`src/rtl/m_store_unit.sv`:
```
// M-stage store buffer: validates/aligns stores into a 2-entry FIFO that drains to the data bus.
// Latency 1 cycle req->bus (no comb path); req_ready drops when full, head held while bus_ready low.

module m_store_fifo #(
   parameter int W     = 8,
   parameter int DEPTH = 2
) (
   input  logic         clk,
   input  logic         reset,
   input  logic         wr_vld,
   output logic         wr_rdy,
   input  logic [W-1:0] wr_dat,
   output logic         rd_vld,
   input  logic         rd_rdy,
   output logic [W-1:0] rd_dat
);
   localparam int PW = (DEPTH > 1) ? $clog2(DEPTH) : 1;
   localparam int CW = $clog2(DEPTH + 1);

   logic [W-1:0]  mem [DEPTH];
   logic [PW-1:0] head;
   logic [PW-1:0] tail;
   logic [CW-1:0] count;
   logic          push;
   logic          pop;

   function automatic logic [PW-1:0] nxt(input logic [PW-1:0] p);
      return (p == PW'(DEPTH - 1)) ? '0 : p + PW'(1);
   endfunction

   assign wr_rdy = (count != CW'(DEPTH));
   assign rd_vld = (count != '0);
   assign push   = wr_vld & wr_rdy;
   assign pop    = rd_vld & rd_rdy;
   // Empty FIFO presents zeros so nothing stale leaks onto the bus
   assign rd_dat = rd_vld ? mem[head] : '0;

   always_ff @(posedge clk or negedge reset) begin
      if (!reset) begin
         head  <= '0;
         tail  <= '0;
         count <= '0;
         for (int i = 0; i < DEPTH; i++) begin
            mem[i] <= '0;
         end
      end else begin
         if (push) begin
            mem[tail] <= wr_dat;
            tail      <= nxt(tail);
         end
         if (pop) begin
            head <= nxt(head);
         end
         case ({push, pop})
            2'b10:   count <= count + CW'(1);
            2'b01:   count <= count - CW'(1);
            default: count <= count;
         endcase
      end
   end
endmodule

module m_store_unit (
   input  logic        clk,
   input  logic        reset,
   input  logic        req_valid,
   output logic        req_ready,
   input  logic [2:0]  SEOp,
   input  logic [31:0] SEaddr,
   input  logic [31:0] SEin,
   output logic        Exc_AdES,
   output logic        bus_valid,
   input  logic        bus_ready,
   output logic [31:0] bus_addr,
   output logic [3:0]  bus_byteen,
   output logic [31:0] bus_wdata,
   output logic        busy
);
   typedef struct packed {
      logic [31:0] addr;
      logic [3:0]  byteen;
      logic [31:0] wdata;
   } st_entry_t;

   logic      is_sw;
   logic      is_sh;
   logic      is_sb;
   logic      is_store;
   logic      in_dm;
   logic      in_tc0;
   logic      in_tc1;
   logic      in_irq;
   logic      in_cnt;
   logic      err_align;
   logic      err_range;
   logic      err_timer;
   logic      enq_vld;
   st_entry_t new_ent;
   st_entry_t head_ent;

   assign is_sw    = (SEOp == 3'd1);
   assign is_sh    = (SEOp == 3'd2);
   assign is_sb    = (SEOp == 3'd3);
   assign is_store = is_sw | is_sh | is_sb;

   assign in_dm  = (SEaddr <= 32'h0000_2FFF);
   assign in_tc0 = (SEaddr >= 32'h0000_7F00) && (SEaddr <= 32'h0000_7F0B);
   assign in_tc1 = (SEaddr >= 32'h0000_7F10) && (SEaddr <= 32'h0000_7F1B);
   assign in_irq = (SEaddr >= 32'h0000_7F20) && (SEaddr <= 32'h0000_7F23);
   // Timer count registers are read-only from software
   assign in_cnt = ((SEaddr >= 32'h0000_7F08) && (SEaddr <= 32'h0000_7F0B)) ||
                   ((SEaddr >= 32'h0000_7F18) && (SEaddr <= 32'h0000_7F1B));

   assign err_align = (is_sw && (SEaddr[1:0] != 2'b00)) || (is_sh && SEaddr[0]);
   assign err_range = !(in_dm || in_tc0 || in_tc1 || in_irq);
   assign err_timer = ((is_sh || is_sb) && (SEaddr >= 32'h0000_7F00) && (SEaddr <= 32'h0000_7F1B)) ||
                      in_cnt;

   assign Exc_AdES = req_valid & is_store & (err_align | err_range | err_timer);
   assign enq_vld  = req_valid & is_store & ~Exc_AdES;

   always_comb begin
      new_ent      = '0;
      new_ent.addr = {SEaddr[31:2], 2'b00};
      if (is_sw) begin
         new_ent.byteen = 4'b1111;
         new_ent.wdata  = SEin;
      end else if (is_sh) begin
         new_ent.byteen = SEaddr[1] ? 4'b1100 : 4'b0011;
         new_ent.wdata  = {2{SEin[15:0]}};
      end else if (is_sb) begin
         new_ent.byteen = 4'b0001 << SEaddr[1:0];
         new_ent.wdata  = {4{SEin[7:0]}};
      end
   end

   m_store_fifo #(
      .W     ($bits(st_entry_t)),
      .DEPTH (2)
   ) u_fifo (
      .clk    (clk),
      .reset  (reset),
      .wr_vld (enq_vld),
      .wr_rdy (req_ready),
      .wr_dat (new_ent),
      .rd_vld (bus_valid),
      .rd_rdy (bus_ready),
      .rd_dat (head_ent)
   );

   assign bus_addr   = head_ent.addr;
   assign bus_byteen = head_ent.byteen;
   assign bus_wdata  = head_ent.wdata;
   assign busy       = bus_valid;
endmodule

```
`config.mk`:
```
export PLATFORM = asap7
export DESIGN_NAME = m_store_unit
export DESIGN_NICKNAME = d
export VERILOG_FILES = /design/src/rtl/m_store_unit.sv
export SDC_FILE = /design/constraint.sdc
export NUM_CORES = 1
export LEC_CHECK = 0
export BUFFER_PORTS_ARGS = -buffer_cell BUFx2_ASAP7_75t_R
export CAP_MARGIN = 10
export CORE_ASPECT_RATIO = 1.4
export CORE_MARGIN = 2
export CORE_UTILIZATION = 25
export CORNER = WC
export CTS_CLUSTER_SIZE = 40
export DETAILED_ROUTE_END_ITERATION = 12
export PLACE_DENSITY = 0.53
export SLEW_MARGIN = 25
export SYNTH_ARGS = -nofsm -noshare
export SYNTH_HDL_FRONTEND = slang
export SYNTH_SLANG_ARGS = --single-unit
export TNS_END_PERCENT = 100
```
`constraint.sdc`:
```
# times in ps, capacitances in fF
create_clock -name clk -period 890 [get_ports clk]
set_clock_uncertainty 10 [all_clocks]
set_input_delay 178 -clock clk [delete_from_list [all_inputs] [get_ports clk]]
set_output_delay 178 -clock clk [all_outputs]
set_load 2 [all_outputs]
```
==> key figures, run 1 <==
Drt
  • Routed wl M3: approximately 1500 um
  • Starting DRT DRC Count: 113
  • WL per Instance: between 2 and 2.5 um
  • Post-route DRC: 0
  • Final ANT Viol Nets: 0
  • First-pass DRT Iterations: 3
  • M4 wire length: 267 um
  • Vias per cell: approximately 6.6
  • Vias: approximately 8300
  • Total wire length: 3150 um
  • Routed length on M2: 1200 um

Finish
  • N_diodes: 0
  • Fillers: ~2200
  • Share of cells above drive strength 1: a little under a third
  • Area added between synthesis and finish: 18.1%
  • Fin nets: roughly 1100
  • Post-route cell area: 139 um^2

Synthesis
  • Top cell type's share of synthesized area: a little over two fifths
  • Top cells by area, synth: DFFASRHQNx1, NAND2x1, BUFx2
  • Post-synth cell types: 32
  • Cells after Synth: a little under 900
  • Number of synthesis warnings: 1
  • Netlist Area Pre-Place: around 120 um^2
  • Avg Cell Area, Syn: about 0.13 um^2
  • #FFs+latches synth: roughly 140
  • Ys async rst share: between 90% and 100%
  • Ys flop type: DFFASRHQNx1
  • Synth area leader: DFFASRHQNx1
  • Sequential-to-total area share from yosys stat: between 40 and 50%

Power and ir drop
  • Int Power: about 0.32 mW
  • Sw Share: between 30% and 40%
  • Lkg Pwr: 1430 nW
  • Clock network fraction of design power: roughly two fifths
  • Pwr dens: 3500 nW/um^2
  • Sequential group share of total power: 23.0%
  • Worst IR drop on VDD: approximately 2.1 mV
  • NetSw: roughly 0.17 mW
  • Gate power share: between 30% and 40%

STA
  • Final hold violation count: 0
  • Worst slew pin tran: between 200 and 250 ps
  • Max-slew headroom: 30.6%
  • Final setup viols: 0
  • Setup TNS: 0 ps
  • Unrepaired setup endpoints after global routing: false
  • Crit path time final: 804 ps
  • Max Fclk: around 1200 MHz
  • Slew Limit Fails: 0
  • Final period utilization: around nine tenths

CTS
  • CTS Sinks: between 100 and 150
  • Num CTS Buffers: 17
  • Worst-path clk slew: roughly 18 ps
  • Post-CTS Setup Inserts: 0
  • Hold-fix buffers, CTS: 0
  • Clock insertion delay at the later pin of the skew report: ~110 ps
  • H-tree depth: 4
  • Root Driver: BUFx8
  • CTS Buffer Depth: 2
  • Cts repair resizes: 0
  • CTS tree: built

Placed design
  • Dpl hpwl: 2250 um
  • Port Buffers: 140
  • Placed Area: roughly 130 um^2
  • Placer congestion estimate: roughly 0.53

Global route
  • Vias in the first global route: approximately 7500
  • GRT Overall Usage: 5.70%
  • GR Util M2: 12.3%
  • Global Route M3 Usage: a little under an eighth
  • Grt total ovfl: 0
  • GR peak layer: M2
  • Largest net degree at the start of global routing: between 70 and 80
  • First-pass GRT wire length: 4670 um
  • M4 usage: 1.95%

Worst setup path
  • Crit path to: Exc_AdES
  • Max Fanout on Critical Path: 5
  • Worst r2r path cells: 8
  • R2r setup slk: between 300 and 400 ps
  • R2R Path End: u_fifo.mem[25]
  • Reg2reg start: u_fifo.count[1]
  • Data arrival, critical path: about 620 ps
  • Worst Setup End Kind: primary output
  • Crit path launch type: input port
  • Crit path required time: 702 ps
  • Critical path origin: SEaddr[19]
  • Setup CP Type: in -> out

Die
  • # IOs: between 100 and 150
  • Die Ht: 29.7 um
  • Die Wd: around 22 um
  • Standard-cell rows: 94
  • Core Area: 463 um^2
  • Die ar.: approximately 660 um^2
  • Starting Density: 25.5%

Flow run
  • MaxCap Viol Count: 0

Status
  • Status: complete, no violations

Min path
  • Min-delay worst type: in -> async
==> how the worst min path moves through the flow <==
stage          slack (ps)           start         endpoint
5_1_grt                57           reset  u_fifo.mem[109]
6_report               56           reset  u_fifo.mem[109]
2_1_floorplan          69   u_fifo.mem[0]    u_fifo.mem[0]
3_5_place_dp           73   u_fifo.mem[8]    u_fifo.mem[8]
4_1_cts                63           reset  u_fifo.mem[109]
3_3_place_gp           72  u_fifo.mem[35]   u_fifo.mem[35]
==> power groups by stage <==
stage / clock [mW] / sequential, mW / combinational [mW]
2_1_floorplan: 0 / 0.114 / 0.158
3_3_place_gp: 0 / 0.114 / 0.189
3_5_place_dp: 0 / 0.114 / 0.188
4_1_cts: 0.193 / 0.112 / 0.189
5_1_grt: 0.198 / 0.112 / 0.199
6_report: 0.190 / 0.112 / 0.186
==> Yosys cell counts, types with 7 or more instances <==
master / n
DFFASRHQNx1: 136
OR3x1: 55
AOI21x1: 30
OR4x1: 7
AO32x1: 8
NAND2x1: 110
NOR2x1: 36
OAI21x1: 34
AND3x1: 31
AND2x2: 14
BUFx2: 124
INVx1: 95
AO21x1: 56
BUFx3: 10
OA211x2: 69
OA21x2: 46
==> layout by cell type (no fill, tap or decap), types with 3 or more instances in the layout <==
cell type and instances:
BUFx8 5, BUFx5 6, AND3x1 31, OA211x2 69
AO32x1 8, TIEHIx1 136, INVx4 4, AND2x2 14
BUFx16f 18, BUFx2 146, INVx3 4, NAND2x1 110
BUFx10 3, AOI21x1 30, OR5x1 4, XNOR2x2 4
NOR2x1 36, OR3x1 55, AO21x1 56, OR4x1 7
OAI21x1 34, BUFx3 4, DFFASRHQNx1 136, OA21x2 46
INVx1 95
==> metal layers <==
layer / part of all wire, % / up-vias
M4: 8.5 / 96
M2: 38 / 4685
M3: 49 / 436
M5: 4.4 / 0
M1: - / 3132
M6: 0 / 0
M7: 0 / -
==> flip-flops by register name, summed over array words and instances (netlist names) <==
name and cells:
u_fifo.mem 132, u_fifo.head 1, u_fifo.count 2, u_fifo.tail 1
==> stage by stage <==
stage	setup WS [ps]	hold WS, ps	power (mW)	utilization, %	cells
6_report	86.0	56.1	0.488	30.1	1271
5_1_grt	73.3	57.1	0.510	30.1	1271
4_1_cts	84.6	63.1	0.494	29.8	1267
3_5_place_dp	60.8	72.6	0.303	28.3	1235
3_3_place_gp	63.5	71.8	0.303	28.3	1235
2_1_floorplan	58.8	69.1	0.272	-	1026
==> logic make-up after synthesis <==
family                    synth area share [%]
AOI/OAI and AO/OA                         23.1
buffers and inverters                     12.3
other                                   0.0742
DFF                                       43.7
xor gates and xnor gates                 0.816
and+or+nand+nor                           20.0
==> layout make-up <==
cell class | count | area, um^2 | area share [%]
inverter | 95 | 4.16 | 2.98
multi-input combinational | 520 | 51.8 | 37.2
tap | 188 | 5.48 | 3.94
tie | 138 | 6.04 | 4.33
clock buffer | 23 | 6.42 | 4.61
timing repair buffer | 162 | 13.1 | 9.38
clock inverter | 9 | 0.744 | 0.534
sequential | 136 | 51.6 | 37.0
==> critical path: stages <==
cell and delay [ps]:
BUFx2 24, OR4x1 57, OR5x1 92, OR3x2 75
OR3x1 62, AO21x1 37, OA211x2 52, BUFx2 38
Note: power is estimated with default switching activity, not from simulation.
==> run 2, diff against run 1 <==
==> constraint.sdc (replaced) <==
# times in ps, capacitances in fF
create_clock -name clk -period 880 [get_ports clk]
set_clock_uncertainty 10 [all_clocks]
set_input_delay 176 -clock clk [delete_from_list [all_inputs] [get_ports clk]]
set_output_delay 176 -clock clk [all_outputs]
set_load 2 [all_outputs]
==> key figures, run 2 (same netlist as run 1, synthesis figures left out) <==
Global route
  • GRT Overall Usage: 5.73% (+0.035 points)
  • Grt total ovfl: 0 (unchanged)
  • Largest net degree at the start of global routing: 79 (+3.9%)
  • GR Util M2: 12.2% (-0.18 points)
  • GR peak layer: M2
  • First-pass GRT wire length: 4720 um (+0.92%)
  • Vias in the first global route: 7629 (+1.1%)
  • M4 usage: 2.08% (+0.13 points)
  • Global Route M3 Usage: 11.5% (+0.25 points)

CTS
  • Num CTS Buffers: 17 (unchanged)
  • CTS Sinks: 136 (unchanged)
  • Cts repair resizes: 0 (unchanged)
  • Post-CTS Setup Inserts: 0 (unchanged)
  • Clock insertion delay at the later pin of the skew report: 113 ps (about the same)
  • CTS Buffer Depth: 2 (unchanged)
  • Root Driver: BUFx8
  • Hold-fix buffers, CTS: 0 (unchanged)
  • Worst-path clk slew: 19 ps (about the same)
  • CTS tree: built
  • H-tree depth: 4 (unchanged)

Placed design
  • Port Buffers: 140 (unchanged)
  • Dpl hpwl: 2250 um (+0.25%)
  • Placed Area: 131 um^2 (about the same)
  • Placer congestion estimate: 0.531 (unchanged)

Finish
  • Fin nets: 1139 (-0.18%)
  • Post-route cell area: 139 um^2 (-0.35%)
  • Utilization after layout: 30.0% (-0.10 points)
  • Largest regs: u_fifo.mem (132), u_fifo.count (2)
  • Top reg by flops: u_fifo.mem
  • Commonest non-fill, non-tap cell in the layout: BUFx2
  • Max reg flops: 132 (unchanged)
  • N_diodes: 0 (unchanged)
  • Commonest cells after routing, fill and taps aside: BUFx2, DFFASRHQNx1, TIEHIx1, NAND2x1, INVx1
  • Share of cells above drive strength 1: 30.8% (-0.13 points)
  • Area added between synthesis and finish: 17.7%

Power and ir drop
  • Worst IR drop on VDD: 1.47 mV (-31%)
  • Sequential group share of total power: 23.6% (+0.6 points)
  • NetSw: 0.172 mW (+2.0%)
  • Int Power: 0.307 mW (-3.1%)
  • Sw Share: 35.8% (+1.2 points)
  • Clock network fraction of design power: 38.3% (-0.7 points)
  • Pwr dens: 3470 nW/um^2 (-1.0%)
  • Lkg Pwr: 1410 nW (-1.0%)
  • Gate power share: 38.1% (about the same)

Drt
  • Total wire length: 3140 um (-0.35%)
  • First-pass DRT Iterations: 3 (unchanged)
  • Vias: 8278 (-0.85%)
  • WL per Instance: 2.48 um (-0.19%)
  • Post-route DRC: 0 (unchanged)
  • Final ANT Viol Nets: 0 (unchanged)
  • Vias per cell: 6.52 (-0.69%)
  • Starting DRT DRC Count: 145 (+28%)

Worst setup path
  • Data arrival, critical path: 615 ps (about the same)
  • CP Cell Sequence: BUFx2 -> OR4x1 -> OR5x1 -> OR3x2 -> OR3x1 -> AO21x1 -> OA211x2 -> BUFx2
  • Max Fanout on Critical Path: 5 (unchanged)
  • Setup CP Type: in -> out
  • CP max-delay cell: OR5x1
  • Worst Setup End Kind: primary output
  • Crit path required time: 694 ps (-8 ps)
  • Crit path launch type: input port
  • Most Frequent Cell on Critical Path: BUFx2
  • Top delay family on crit path: simple AND/OR/NAND/NOR gates
  • CP Buf/Inv Count: 2 (unchanged)
  • Largest stage delay on the critical path: 94 ps (about the same)

Die
  • Die Wd: 22.4 um (unchanged)
  • Die Ht: 29.7 um (unchanged)
  • Die ar.: 664 um^2 (unchanged)
  • Starting Density: 25.5% (unchanged)
  • Core Area: 463 um^2 (unchanged)
  • # IOs: 143 (unchanged)
  • Standard-cell rows: 94 (unchanged)

STA
  • Worst slew pin tran: 213 ps (-9.04 ps)
  • Max-slew headroom: 33.4% (+2.8 points)
  • Crit path time final: ~800 ps
  • Unrepaired setup endpoints after global routing: false
  • Final setup viols: 0 (unchanged)
  • Setup TNS: 0 ps (unchanged)
  • Final period utilization: just over 90%
  • Final hold violation count: 0 (unchanged)
  • Slew Limit Fails: 0 (unchanged)
  • Max Fclk: about 1200 MHz

Status
  • Status: complete, no violations

Min path
  • Min-delay worst type: in -> async

Flow run
  • MaxCap Viol Count: 0 (unchanged)
[run 2: path summary, 6_finish.rpt]
check | start | endpoint | slack, ps | cells past startpoint
min in group clk | u_fifo.mem[0] | u_fifo.mem[0] | 72 | 1
max in group asynchronous | reset | u_fifo.mem[120] | 619 | 3
max | SEaddr[27] | Exc_AdES | 79 | 8
max reg2reg | u_fifo.count[1] | u_fifo.mem[39] | 363 | 8
min reg2reg | u_fifo.mem[0] | u_fifo.mem[0] | 72 | 1
min | reset | u_fifo.mem[74] | 38 | 1
[run 2: routing by layer]
metal | wire [um] | up-vias
M1 | - | 3128
M2 | 1170 | 4686
M3 | 1570 | 376
M4 | 261 | 88
M5 | 141 | 0
M6 | 0 | 0
M7 | 0 | -
[run 2: power by group through the flow]
| stage | clock (mW) | combinational [mW] | sequential [mW] |
|---|---|---|---|
| after floorplan | 0 | 0.159 | 0.115 |
| after global placement | 0 | 0.190 | 0.116 |
| after detailed placement | 0 | 0.190 | 0.116 |
| after CTS | 0.187 | 0.190 | 0.114 |
| after global routing | 0.193 | 0.198 | 0.114 |
| final | 0.184 | 0.183 | 0.114 |
[run 2: per-stage QoR]
| stage | std cells | hold slack (ps) | worst slack (ps) | power (mW) |
|---|---|---|---|---|
| finish | 1269 | 37.5 | 78.7 | 0.481 |
| global route | 1269 | 31.2 | 64.2 | 0.505 |
| CTS | 1267 | 72.6 | 78.4 | 0.491 |
| detailed placement | 1235 | 72.3 | 48.0 | 0.306 |
| global placement | 1235 | 71.8 | 55.7 | 0.306 |
| floorplan | 1026 | 69.1 | 52.8 | 0.275 |
[run 2: area by class of cell]
| type | instances | area [um^2] |
|---|---|---|
| Timing Repair Buffer | 160 | 12.7 |
| Fill cell | 2215 | 324 |
| Multi-Input combinational cell | 520 | 51.8 |
| Sequential cell | 136 | 51.6 |
| Inverter | 95 | 4.16 |
| Clock inverter | 13 | 1.36 |
| Tap cell | 188 | 5.48 |
| Tie cell | 138 | 6.04 |
| Clock buffer | 19 | 5.69 |
==> run 3, diff against run 2 <==
--- a/config.mk
+++ b/config.mk
@@ -7,7 +7,6 @@
 export LEC_CHECK = 0
 export BUFFER_PORTS_ARGS = -buffer_cell BUFx2_ASAP7_75t_R
 export CAP_MARGIN = 10
-export CORE_ASPECT_RATIO = 1.4
 export CORE_MARGIN = 2
 export CORE_UTILIZATION = 25
 export CORNER = WC
==> key figures, run 3 (same netlist as run 1, synthesis figures left out) <==
STA
  • Final period utilization: 90.4% (-0.66 points)
  • Final hold violation count: 0 (unchanged)
  • Setup TNS: 0 ps (unchanged)
  • Worst slew pin tran: 173 ps (-39.6 ps)
  • Unrepaired setup endpoints after global routing: false
  • Final setup viols: 0 (unchanged)
  • Max Fclk: 1260 MHz (+0.73%)
  • Slew Limit Fails: 0 (unchanged)
  • Final Hold Slack: 48.5 ps (+11.0 ps)
  • Crit path time final: 795 ps (-5.83 ps)
  • Max-slew headroom: 45.8% (+12 points)

Global route
  • Global Route M3 Usage: 10.6% (-0.96 points)
  • Vias in the first global route: 7677 (+0.63%)
  • GR peak layer: M2
  • GR Util M2: 12.5% (+0.38 points)
  • First-pass GRT wire length: 4680 um (-0.83%)
  • Grt total ovfl: 0 (unchanged)
  • GRT Overall Usage: 5.63% (-0.10 points)
  • M4 usage: 2.84% (+0.76 points)
  • Largest net degree at the start of global routing: 85 (+7.6%)

Finish
  • Share of cells above drive strength 1: 31.1% (+0.26 points)
  • Fillers: 2208 (-0.32%)
  • Commonest cells after routing, fill and taps aside: BUFx2, DFFASRHQNx1, TIEHIx1, NAND2x1, INVx1
  • Largest regs: u_fifo.mem (132), u_fifo.count (2)
  • Max reg flops: 132 (unchanged)
  • Fin nets: 1143 (+0.35%)
  • N_diodes: 0 (unchanged)
  • Area added between synthesis and finish: 17.8% (about the same)
  • Commonest non-fill, non-tap cell in the layout: BUFx2
  • Top reg by flops: u_fifo.mem

Placed design
  • Port Buffers: 140 (unchanged)
  • Dpl hpwl: 2250 um (about the same)
  • Placer congestion estimate: 0.528 (-0.58%)

CTS
  • CTS Sinks: 136 (unchanged)
  • CTS tree: built
  • Cts repair resizes: 0 (unchanged)
  • Root Driver: BUFx8
  • Hold-fix buffers, CTS: 0 (unchanged)
  • Num CTS Buffers: 17 (unchanged)
  • Clock insertion delay at the later pin of the skew report: 113 ps (about the same)
  • H-tree depth: 4 (unchanged)
  • CTS Buffer Depth: 2 (unchanged)
  • Worst-path clk slew: 18 ps (about the same)
  • Post-CTS Setup Inserts: 0 (unchanged)

Worst setup path
  • Data arrival, critical path: 609 ps (-6 ps)
  • Worst Setup End Kind: primary output
  • Crit path required time: 694 ps (about the same)
  • Most Frequent Cell on Critical Path: BUFx2
  • CP max-delay cell: OR5x1
  • CP Buf/Inv Count: 2 (unchanged)
  • Critical path origin: SEaddr[19]
  • Setup CP Type: in -> out
  • Largest stage delay on the critical path: 88 ps (-6 ps)
  • Max Fanout on Critical Path: 5 (unchanged)
  • Reg2reg start: u_fifo.count[1]
  • Top delay family on crit path: simple AND/OR/NAND/NOR gates
  • CP Cell Sequence: BUFx2 -> OR4x1 -> OR5x1 -> OR3x2 -> OAI21x1 -> AOI211x1 -> OA211x2 -> BUFx2
  • Crit path launch type: input port

Drt
  • Total wire length: 3160 um (+0.54%)
  • Post-route DRC: 0 (unchanged)
  • Vias: 8559 (+3.4%)
  • WL per Instance: 2.54 um (+2.6%)
  • Starting DRT DRC Count: 172 (+19%)
  • First-pass DRT Iterations: 4 (+1)
  • Vias per cell: 6.89 (+5.6%)
  • Final ANT Viol Nets: 0 (unchanged)

Die
  • Starting Density: 25.5% (+0.075 points)
  • Standard-cell rows: 79 (-16%)
  • Die Wd: 25.7 um (+15%)
  • Die Ht: 25.7 um (-13%)
  • Die ar.: 661 um^2 (-0.37%)
  • Core Area: 462 um^2 (-0.29%)
  • # IOs: 143 (unchanged)

Power and ir drop
  • Lkg Pwr: 1430 nW (+1.4%)
  • Pwr dens: 3570 nW/um^2 (+2.9%)
  • Worst IR drop on VDD: 2.77 mV (+88%)

Min path
  • Min-delay worst type: in -> async

Status
  • Status: complete, no violations

Flow run
  • MaxCap Viol Count: 0 (unchanged)
-- run 3: layer usage --
metal,vias up,routed length (um),share of wire (%)
M1,3136,-,-
M2,4872,1270,40
M3,456,1450,46
M4,95,330,10
M5,0,116,3.7
M6,0,0,0
M7,-,0,0
-- run 3: path summary, 6_finish.rpt --
path / end / slack (ps) / depth (start not counted)
worst max register to register: u_fifo.mem[16] / 337 / 8
worst min-delay path: u_fifo.mem[119] / 48 / 1
min in group clk: u_fifo.mem[2] / 72 / 1
worst min register to register: u_fifo.mem[2] / 72 / 1
max in group asynchronous: u_fifo.mem[90] / 644 / 2
worst max-delay path: Exc_AdES / 85 / 8
-- run 3: stage by stage --
stage | utilization [%] | setup WS (ps) | instance area [um^2] | power (mW) | std cells
2_1_floorplan | - | 52.8 | 124 | 0.275 | 1026
3_3_place_gp | 28.2 | 67.5 | 130 | 0.308 | 1205
3_5_place_dp | 28.3 | 61.8 | 131 | 0.314 | 1207
4_1_cts | 29.9 | 85.7 | 138 | 0.501 | 1239
5_1_grt | 30.1 | 72.5 | 139 | 0.517 | 1243
6_report | 30.1 | 84.5 | 139 | 0.496 | 1243
-- run 3: final cells by class --
| type | instances | area [um^2] | area share (%) |
|---|---|---|---|
| Clock buffer | 20 | 5.76 | 4.15 |
| Clock inverter | 12 | 1.33 | 0.955 |
| Inverter | 95 | 4.16 | 2.99 |
| Multi-Input combinational cell | 520 | 51.8 | 37.3 |
| Sequential cell | 136 | 51.6 | 37.1 |
| Tap cell | 158 | 4.61 | 3.32 |
| Tie cell | 138 | 6.04 | 4.35 |
| Timing Repair Buffer | 164 | 13.6 | 9.82 |
-- run 3: power breakdown --
group	leakage, nW	switching [mW]	internal [mW]
combinational	925	0.105	0.0896
sequential	365	0.00179	0.112
clock	143	0.0714	0.115
total	1430	0.178	0.316
-- run 3: worst register-to-register path: cells and delay by family (launching register included) --
kind / cells / stage delay (ps)
flip-flops: 1 / 109
AO/OA/AOI/OAI: 2 / 138
buffers and inverters: 2 / 110
AND/OR/NAND/NOR: 4 / 141
